`src/rtl/local_mem_arbiter_if.sv`:
```
// local_mem_arbiter_if: requester-side bus of the local memory arbiter, all ports packed per field.
interface local_mem_arbiter_if #(
    parameter int NUM_PORTS = 2,
    parameter int ADDR_W = 30
);
    logic [NUM_PORTS-1:0] req, lock, we, gnt, rvalid, lock_abort;
    logic [NUM_PORTS*ADDR_W-1:0] addr;
    logic [NUM_PORTS*4-1:0] be;
    logic [NUM_PORTS*32-1:0] wdata;
    logic [31:0] rdata;
    modport master(output req, lock, we, addr, be, wdata, input gnt, rvalid, rdata, lock_abort);
    modport slave(input req, lock, we, addr, be, wdata, output gnt, rvalid, rdata, lock_abort);
endinterface

```
`src/rtl/local_mem_arbiter.sv`:
```
// local_mem_arbiter: round-robin, lockable arbiter sharing one single-port local memory.
// Define LOCAL_MEM_ARB_LOCK_TIMEOUT_EN to force-release locks after MAX_LOCK_CYCLES.
module local_mem_arbiter #(
    parameter int NUM_PORTS = 2,
    parameter int ADDR_W = 30,
    parameter int MAX_LOCK_CYCLES = 16
) (
    input  logic clk,
    input  logic rst,
    local_mem_arbiter_if.slave bus,
    output logic mem_en,
    output logic [ADDR_W-1:0] mem_addr,
    output logic [3:0] mem_be,
    output logic [31:0] mem_data_in,
    input  logic [31:0] mem_data_out
);
    localparam int PW = $clog2(NUM_PORTS);
    logic [PW-1:0] rr_ptr, owner, sel, cand, nxt_ptr;
    logic [NUM_PORTS-1:0] gnt_c, rvalid_q;
    logic locked, lock_set, lock_clr, abort;

    // Scan from the far end so the port closest to rr_ptr is written last and wins.
    always_comb begin
        gnt_c = '0;
        sel = '0;
        cand = '0;
        if (locked) begin
            if (bus.req[owner]) begin
                gnt_c[owner] = 1'b1;
                sel = owner;
            end
        end else
            for (int j = NUM_PORTS - 1; j >= 0; j--) begin
                cand = PW'((int'(rr_ptr) + j) % NUM_PORTS);
                if (bus.req[cand]) begin
                    gnt_c = '0;
                    gnt_c[cand] = 1'b1;
                    sel = cand;
                end
            end
    end

    assign bus.gnt = rst ? gnt_c : '0;
    assign mem_en = |bus.gnt;
    assign mem_addr = rst ? bus.addr[sel*ADDR_W +: ADDR_W] : '0;
    assign mem_be = (mem_en && bus.we[sel]) ? bus.be[sel*4 +: 4] : 4'h0;
    assign mem_data_in = rst ? bus.wdata[sel*32 +: 32] : '0;
    assign bus.rdata = rst ? mem_data_out : '0;
    assign bus.rvalid = rvalid_q;
    assign lock_set = mem_en && bus.lock[sel];
    assign lock_clr = mem_en && locked && !bus.lock[sel];
    assign nxt_ptr = (sel == PW'(NUM_PORTS - 1)) ? '0 : sel + 1'b1;

    always_ff @(posedge clk or negedge rst)
        if (!rst) begin
            rr_ptr <= '0;
            owner <= '0;
            locked <= 1'b0;
            rvalid_q <= '0;
        end else begin
            rvalid_q <= bus.gnt & ~bus.we;
            if (mem_en && !locked) rr_ptr <= nxt_ptr;
            if (abort || lock_clr) locked <= 1'b0;
            else if (lock_set) begin
                locked <= 1'b1;
                owner <= sel;
            end
        end

`ifdef LOCAL_MEM_ARB_LOCK_TIMEOUT_EN
    localparam int CW = $clog2(MAX_LOCK_CYCLES + 1);
    logic [CW-1:0] lock_cnt;
    // A releasing owner access in the last cycle wins over the timeout.
    assign abort = locked && lock_cnt == CW'(MAX_LOCK_CYCLES - 1) && !lock_clr;
    assign bus.lock_abort = abort ? NUM_PORTS'(1) << owner : '0;
    always_ff @(posedge clk or negedge rst)
        if (!rst) lock_cnt <= '0;
        else lock_cnt <= (locked && !abort && !lock_clr) ? lock_cnt + 1'b1 : '0;
`else
    assign abort = 1'b0;
    assign bus.lock_abort = '0;
`endif
endmodule

```
`src/flat_wrapper.sv`:
```
// flat-port wrapper written by rule: the top's interface ports become plain ports
module local_mem_arbiter_flat 
#(
    parameter int NUM_PORTS = 2,
    parameter int ADDR_W = 30,
    parameter int MAX_LOCK_CYCLES = 16
)
  (clk, rst, mem_en, mem_addr, mem_be, mem_data_in, mem_data_out, bus_req, bus_lock, bus_we, bus_addr, bus_be, bus_wdata, bus_gnt, bus_rvalid, bus_rdata, bus_lock_abort);
  local_mem_arbiter_if #(.NUM_PORTS(NUM_PORTS), .ADDR_W(ADDR_W)) bus_i ();
  input  logic clk;
  input  logic rst;
  output logic mem_en;
  output logic [ADDR_W-1:0] mem_addr;
  output logic [3:0] mem_be;
  output logic [31:0] mem_data_in;
  input  logic [31:0] mem_data_out;
  input wire logic [$bits(bus_i.req)-1:0] bus_req;
  input wire logic [$bits(bus_i.lock)-1:0] bus_lock;
  input wire logic [$bits(bus_i.we)-1:0] bus_we;
  input wire logic [$bits(bus_i.addr)-1:0] bus_addr;
  input wire logic [$bits(bus_i.be)-1:0] bus_be;
  input wire logic [$bits(bus_i.wdata)-1:0] bus_wdata;
  output wire logic [$bits(bus_i.gnt)-1:0] bus_gnt;
  output wire logic [$bits(bus_i.rvalid)-1:0] bus_rvalid;
  output wire logic [$bits(bus_i.rdata)-1:0] bus_rdata;
  output wire logic [$bits(bus_i.lock_abort)-1:0] bus_lock_abort;
  assign bus_i.req = bus_req;
  assign bus_i.lock = bus_lock;
  assign bus_i.we = bus_we;
  assign bus_i.addr = bus_addr;
  assign bus_i.be = bus_be;
  assign bus_i.wdata = bus_wdata;
  assign bus_gnt = bus_i.gnt;
  assign bus_rvalid = bus_i.rvalid;
  assign bus_rdata = bus_i.rdata;
  assign bus_lock_abort = bus_i.lock_abort;
  local_mem_arbiter #(.NUM_PORTS(NUM_PORTS), .ADDR_W(ADDR_W), .MAX_LOCK_CYCLES(MAX_LOCK_CYCLES)) u_core (.clk(clk), .rst(rst), .bus(bus_i), .mem_en(mem_en), .mem_addr(mem_addr), .mem_be(mem_be), .mem_data_in(mem_data_in), .mem_data_out(mem_data_out));
endmodule
```
`config.mk`:
```
export PLATFORM = asap7
export DESIGN_NAME = local_mem_arbiter_flat
export DESIGN_NICKNAME = d
export VERILOG_FILES = /design/src/rtl/local_mem_arbiter_if.sv /design/src/rtl/local_mem_arbiter.sv /design/src/flat_wrapper.sv
export SDC_FILE = /design/constraint.sdc
export NUM_CORES = 1
export LEC_CHECK = 0
export ABC_AREA = 1
export ABC_CLOCK_PERIOD_IN_PS = 650
export BUFFER_PORTS_ARGS = -buffer_cell BUFx2_ASAP7_75t_R
export CAP_MARGIN = 20
export CORE_ASPECT_RATIO = 1.5
export CORE_MARGIN = 2
export CORE_UTILIZATION = 36
export CORNER = BC
export CTS_CLUSTER_DIAMETER = 30
export CTS_CLUSTER_SIZE = 28
export DETAILED_ROUTE_END_ITERATION = 8
export GPL_ROUTABILITY_DRIVEN = 0
export PLACE_DENSITY = 0.86
export SKIP_CTS_REPAIR_TIMING = 1
export SYNTH_ARGS = -nofsm -noshare
export SYNTH_HDL_FRONTEND = slang
export SYNTH_SLANG_ARGS = --single-unit
export TNS_END_PERCENT = 5
```
`constraint.sdc`:
```
# times in ps, capacitances in fF
create_clock -name clk -period 650 [get_ports clk]
set_clock_uncertainty 5 [all_clocks]
set_input_delay 130 -clock clk [delete_from_list [all_inputs] [get_ports clk]]
set_output_delay 130 -clock clk [all_outputs]
set_load 0.5 [all_outputs]
```
* Word level (Yosys, flattened, before mapping)
Index checks and enable logic that the tools add are counted.
** Operators by class
- Add/subtract/negate cells :: 2
- Multiply operators :: 1
- $lt $le $gt $ge :: 7
- Shift operators :: 3
- Muxes and demuxes :: 32
- Bitwise gates (word level) :: 3
- Reduce and logical (&&, ||, !) cells :: 13
** Operator list (number)
- two-way mux 32 bit :: 2
- indexed part select 64 x 7 -> 32 bit :: 1
- indexed part select 60 x 7 -> 30 bit :: 1
- two-way mux 30 bit :: 1
- two-way mux 1 bit :: 20
- two-way mux 2 bit :: 5
- logical AND 1 bit :: 8
- < comparator 1 x 2 -> 1 bit, second input constant :: 4
- indexed part select 8 x 4 -> 4 bit :: 1
- multiplier 1 x 4 -> 5 bit, second input constant :: 1
- two-way mux 4 bit :: 1
- demux 1 bit (select 1 bit) :: 3
- >= comparator 1 bit, second input constant :: 3
- adder 1 bit, second input constant :: 2
- AND 2 bit :: 1
- zero test 1 bit :: 2
- NOT 2 bit :: 1
- AND reduction 2 bit :: 1
- nonzero test 2 bit :: 1
- OR reduction 2 bit :: 1
- NOT 1 bit :: 1
** Storage, ports and cells
- Flip-flop bits (word level) :: 5
- Input bits :: 172
- Output and inout port bits :: 105
- Word-level logic and storage cells :: 65

* Logic depth before layout (Yosys ltp)
Gate-level depths: netlist of run 1.
- Word-level depth :: 14
- Gate-level depth with buffers :: 9

* Worst setup path after synthesis of run 1
OpenSTA, ideal clock, no wires.
- Kind :: input to output
- Start point :: in bus_req[1]
- End point :: out mem_data_in[23]
- Arrival time :: 243.0 ps
- Setup slack :: 272.0 ps
- Cell stages on the path :: 7
- Path buffers :: 2
- Cells stage by stage :: NAND3x2 > INVx2 > NOR2x1 > BUFx3 > BUFx3 > OA21x2 > OA21x2
** Between the ends
- Longest elaborated chain between the ends :: 7
- Elaborated cells on any way between the ends :: 12
- Those cells by class :: 1 x shift; 11 x mux
** Ends and longest elaborated chain
- start, declared :: RTL line flat_wrapper.sv:17 : input wire logic [$bits(bus_i.req)-1:0] bus_req;
- two-way mux 1 bit (not written as such) (2 in a row) :: RTL line local_mem_arbiter.sv:35 : if (bus.req[cand]) begin
- two-way mux 1 bit (2 in a row) :: RTL line local_mem_arbiter.sv:35
- two-way mux 1 bit * :: RTL line local_mem_arbiter.sv:27 : if (locked) begin
- indexed part select 64 x 7 -> 32 bit * :: RTL line local_mem_arbiter.sv:47 : assign mem_data_in = rst ? bus.wdata[sel*32 +: 32] : '0;
- two-way mux 32 bit * :: RTL line local_mem_arbiter.sv:47
- end, declared :: RTL line flat_wrapper.sv:15 : output logic [31:0] mem_data_in;
Mark *: on every way between the ends. The rest lies on a longest branch, timed or not. The select of a mux whose other input is x is not followed.

* Worst setup path in the final report of run 1
- Start point :: in bus_req[1]
- End point :: out mem_be[0]
** Between the ends
- Longest elaborated chain between the ends :: 9
- Elaborated cells on any way between the ends :: 21
- Those cells by class :: 1 x shift; 18 x mux; 2 x reduce/logical
** Ends and longest elaborated chain
- parallel branches: the longest is 8 deep, another holds indexed part select 8 x 4 -> 4 bit
- two-way mux 4 bit * :: RTL line local_mem_arbiter.sv:46 : assign mem_be = (mem_en && bus.we[sel]) ? bus.be[sel*4 +: 4] : 4'h0;
- end, declared :: RTL line flat_wrapper.sv:14 : output logic [3:0] mem_be;
Every way passes the cells marked *. The select of a mux whose other input is x is not followed.

==> results of run 1 <==
[placed cells by master (no fill, tap or decap)]
cell type / n
OA21x2: 124
INVx4: 1
AND2x2: 33
NOR2x1: 12
INVx2: 1
BUFx2: 277
OAI21x1: 5
DFFASRHQNx1: 5
NAND2x2: 1
TIEHIx1: 5
AND3x1: 6
BUFx6f: 1
NAND2x1: 6
BUFx12: 1
TIELOx1: 2
AOI21x1: 8
INVx3: 1
NAND3x2: 1
INVx1: 12
NOR3x1: 1
BUFx3: 2
AOI211x1: 1
[registers in the layout, summed over array words and instances (netlist names)]
name	cells
u_core.locked	1
u_core.rr_ptr	1
u_core.bus.rvalid	2
u_core.owner	1
[stage by stage]
step / setup slack [ps] / power [mW] / util (%)
floorplan: 272 / 0.189 / -
global placement: 167 / 0.255 / 67.8
finish: 162 / 0.278 / 68.4
global route: 151 / 0.291 / 68.4
detailed placement: 165 / 0.258 / 67.8
CTS: 163 / 0.280 / 68.4
[how the worst min path moves through the flow]
stage,from,to,slack [ps],depth (start not counted)
after global placement,u_core.rr_ptr$_DFFE_PN0P_,u_core.rr_ptr$_DFFE_PN0P_,35,1
after CTS,u_core.rr_ptr$_DFFE_PN0P_,u_core.rr_ptr$_DFFE_PN0P_,36,1
after floorplan,u_core.rr_ptr$_DFFE_PN0P_,u_core.rr_ptr$_DFFE_PN0P_,33,1
after detailed placement,u_core.rr_ptr$_DFFE_PN0P_,u_core.rr_ptr$_DFFE_PN0P_,35,1
after global routing,u_core.rr_ptr$_DFFE_PN0P_,u_core.rr_ptr$_DFFE_PN0P_,37,1
final,u_core.rr_ptr$_DFFE_PN0P_,u_core.rr_ptr$_DFFE_PN0P_,36,1
[area by class of cell]
cell class,instances,area share [%]
timing repair buffer,277,44.3
multi-input combinational,198,43.5
tap,74,4.71
sequential,5,4.14
inverter,15,1.62
clock buffer,4,0.987
tie,7,0.669
[kinds of logic (layout without fill, tap and decap cells)]
logic type             after synthesis  in the layout  share of synthesized area, %
AOI/OAI and AO/OA                  138            138                          57.5
buffers and inverters               43            296                          12.1
and+or+nand+nor                     60             60                          22.4
DFF                                  5              5                          7.60
other                                2              7                         0.351
[worst max-delay path: stages]
cell,delay [ps]
BUFx2,16
NAND3x2,25
INVx2,12
NOR2x1,59
BUFx6f,35
NOR2x1,14
OAI21x1,22
NOR2x1,11
BUFx2,15
[layer usage]
layer | vias to the layer above | track usage, % | share of wire (%)
M1 | 1353 | - | -
M2 | 1637 | 16.3 | 29
M3 | 362 | 17.7 | 37
M4 | 126 | 10.2 | 22
M5 | 0 | 6.54 | 12
M6 | 0 | 0 | 0
M7 | - | 0 | 0
[report_power, final]
part           switching (mW)  leakage, nW  total [mW]  internal, mW
clock network         0.00556        0.359      0.0219        0.0164
registers             0.00582        0.554      0.0214        0.0155
logic                   0.108         26.4       0.235         0.127
total                   0.119         27.3       0.278         0.159
==> impl_metrics.yaml, run 1 <==
outcome:
  status: "complete, no violations"
routing:
  wl_m2_um: 403
  ant_nets: 0
  route.m3.wl_um: 509
  wl_m4_um: 304
  first_pass_iters: 3
  finalWirelength_mm: 1.39
  vias_per_cell: 6.00
  drt_iter0_drc: 89
  route.detailed.drc: 0
  num_vias: 3478
  wl_per_cell_um: 2.40
final_layout:
  nFillCells: 365
  drive_above_1_share_pct: 87.5
  multi_input_area_um2: 19.9
  nets: 679
  diodes: 0
  final_cells: 580
  stdcell_area_um2: 45.8
  seqCellArea_um2: 1.90
  synthToLayoutAreaGrowth_pct: 83.6
logic_synthesis:
  yosys-top-cells-area: "OA21x2 51%, AND2x2 12%, DFFASRHQNx1 7.6%, BUFx2 4.7%, NOR2x1 4.2%"
  yosysTopAreaCellShare_pct: 50.8
  synth_cells: 248
  synth_ff_type: "DFFASRHQNx1"
  async_reset_ff_share_pct: 100
  netlist_area_um2: 24.9
  synth_area_per_cell_um2: 0.101
  ys_seq_area_share_pct: 7.60
  ys_seq_elements: 5
  synthTopCellsByCount: "124 x OA21x2, 33 x AND2x2, 16 x BUFx2"
  yosys_warnings: 1
  synth_area_leader_cell: "OA21x2"
  yosysMostFrequentCell: "OA21x2"
  synth_cell_types: 21
cts:
  cts-buffers-inserted: 3
  clockBufferDepth: 2
  numClockSinks: 5
  cts_htree_levels: 1
  cts_tree: "done"
  clockRootBuffer: "BUFx2"
  path_clk_slew_ps: 10
  clock_latency_ps: 27
die:
  coreArea_um2: 66.9
  fp.dieH_um: 14.2
  rows: 37
  pin_count: 277
  die_x_um: 10.8
  die_area_um2: 153
  initial_core_util_pct: 37.3
placed_design:
  post_dp_cell_area_um2: 45.3
  numPortBuffers: 274
  hpwl_mm: 1.26
  dp.cells: 576
critical_path:
  r2r_start: "u_core.locked$_DFFE_PN0P_"
  crit_end: "mem_be[0]"
  path_max_fanout: 37
  regToRegSetupSlack_ps: 378
  worstReg2RegEnd: "u_core.rr_ptr$_DFFE_PN0P_"
  required_ps: 515
  critPathLaunchType: "input pin"
  path_class: "in2out"
  arrival_ps: 353
  startpoint: "bus_req[1]"
  critPathCaptureType: "output pin"
  rr_worst_depth: 7
pwr:
  ir_drop_uv: 1500
  p_leak_nw: 27.3
  power_density_nw_per_um2: 6080
flow_run:
  max_cap_violations: 0
timing:
  fin_hold_ws_ps: 35.8
  min_period_over_period_pct: 75.1
  max_freq_mhz: 2050
  period_needed_ps: 488
  final-setup-viol-count: 0
  slew_headroom_pct: 57.0
  drv_slew: 0
  hold_viol: 0
  tightest_slew_ps: 138
  grt_setup_unrepaired: "false"
  setup_tns_ps: 0
hold_path:
  hold_class: "reg2reg"
grt:
  first_global_vias: 3282
  grt.total_usage_pct: 10.1
  grt_overflow_total: 0
  grt_max_degree: 65
  grt_pass1_wl_mm: 1.90
(Power assumes the default switching activity.)
==> inputs of run 2 (changes only) <==
Settings changed: ABC_CLOCK_PERIOD_IN_PS 650 to 510, CORE_UTILIZATION 36 to 33, PLACE_DENSITY 0.86 to 0.8.
Clock period 650 ps to 510 ps, I/O delays scaled along.
==> run 2 against run 1 <==
Against the previous run: sequential share of layout area is essentially flat; largest power group unchanged; combinational power grew 28%; critical path depth shrank 2; count of clock-buffer cells in the layout is the same; global-route usage shrank 0.27 points; clock power grew 29%; hold slack is essentially flat; first-iteration DRC count shrank 17%.
==> impl_metrics.yaml, run 2 (synthesis results as in run 1) <==
pwr:
  power_density_nw_per_um2: 7750
  p_leak_nw: 27.3
  total_power_mw: 0.356
  ir_drop_uv: 3170
final_layout:
  largest_register_ff_count: 2
  fin_util_pct: 63.8
  nets: 680
  final_cells: 583
  seqCellArea_um2: 1.90
  synthToLayoutAreaGrowth_pct: 84.2
  multi_input_area_um2: 19.9
  drive_above_1_share_pct: 87.6
  layout_commonest_cell: "BUFx2"
  diodes: 0
  stdcell_area_um2: 45.9
  final_cell_mix: "277 x BUFx2, 124 x OA21x2, 33 x AND2x2"
  nFillCells: 424
timing:
  setup_tns_ps: 0
  final-setup-viol-count: 0
  hold_viol: 0
  max_freq_mhz: 2470
  period_needed_ps: 405
  min_period_over_period_pct: 79.5
  fin_hold_ws_ps: 35.9
  grt_setup_unrepaired: "false"
  slew_headroom_pct: 45.2
  drv_slew: 0
  tightest_slew_ps: 175
  postLayoutSetupSlackWorst_ps: 105
cts:
  clockRootBuffer: "BUFx2"
  numClockSinks: 5
  cts-buffers-inserted: 3
  clockBufferDepth: 2
  cts_htree_levels: 1
  cts_tree: "done"
  clock_latency_ps: 28
  path_clk_slew_ps: 10
die:
  fp.dieH_um: 14.6
  rows: 38
  coreArea_um2: 72.0
  pin_count: 277
  die_x_um: 11.1
  initial_core_util_pct: 34.6
  die_area_um2: 162
routing:
  finalWirelength_mm: 1.41
  drt_iter0_drc: 74
  route.m3.wl_um: 514
  wl_m4_um: 270
  wl_per_cell_um: 2.42
  first_pass_iters: 3
  num_vias: 3419
  wl_m2_um: 412
  route.detailed.drc: 0
  ant_nets: 0
  vias_per_cell: 5.86
critical_path:
  path_max_fanout: 102
  critPathCaptureType: "output pin"
  startpoint: "rst"
  required_ps: 403
  critPathLaunchType: "input pin"
  arrival_ps: 298
  path_class: "in2out"
  r2r_start: "u_core.locked$_DFFE_PN0P_"
grt:
  first_global_vias: 3452
  grt_pass1_wl_mm: 2.00
  grt_overflow_total: 0
  grt.total_usage_pct: 9.83
  grt_max_degree: 103
outcome:
  status: "complete, no violations"
placed_design:
  dpl_worst_slack_ps: 112
  numPortBuffers: 274
  post_dp_cell_area_um2: 45.5
  hpwl_mm: 1.27
  dp.cells: 579
hold_path:
  hold_path.startpoint: "u_core.rr_ptr$_DFFE_PN0P_"
  hold_class: "reg2reg"
flow_run:
  max_cap_violations: 0
-- run 2: cell types whose count changed in the layout (fill, tap and decap cells not counted) --
cell,before,now
BUFx3,2,3
-- run 2: area by class of cell --
class                           count  share of cell area, %
Timing Repair Buffer              278                   44.4
Multi-Input combinational cell    198                   43.4
Tap cell                           76                   4.83
Sequential cell                     5                   4.13
Inverter                           15                   1.62
Clock buffer                        4                  0.984
Tie cell                            7                  0.667
-- run 2: worst paths after layout --
path | slack [ps] | depth (start not counted) | to
min | 36 | 1 | u_core.rr_ptr$_DFFE_PN0P_
min reg2reg | 36 | 1 | u_core.rr_ptr$_DFFE_PN0P_
max in group asynchronous | 361 | 2 | u_core.bus.rvalid[0]$_DFF_PN0_
max | 105 | 7 | mem_be[3]
max reg2reg | 258 | 8 | u_core.owner$_DFFE_PN0P_
min in group asynchronous | 86 | 2 | u_core.rr_ptr$_DFFE_PN0P_
-- run 2: worst max-delay path: stages --
cell and delay (ps):
BUFx2 13, BUFx6f 23, AOI21x1 45, INVx3 16
OAI21x1 20, NOR2x1 10, BUFx2 14
-- run 2: power by group --
| group | switching [mW] | total, mW | internal (mW) |
|---|---|---|---|
| logic | 0.138 | 0.300 | 0.162 |
| registers | 0.00752 | 0.0273 | 0.0198 |
| clock network | 0.00742 | 0.0283 | 0.0209 |
-- run 2: routing by layer --
| layer | vias to the layer above | part of all wire (%) | track usage [%] |
|---|---|---|---|
| M7 | - | 0 | 0 |
| M6 | 0 | 0 | 0 |
| M5 | 0 | 15 | 8.15 |
| M4 | 133 | 19 | 9.12 |
| M3 | 341 | 36 | 16.2 |
| M2 | 1590 | 29 | 16.1 |
| M1 | 1355 | - | - |
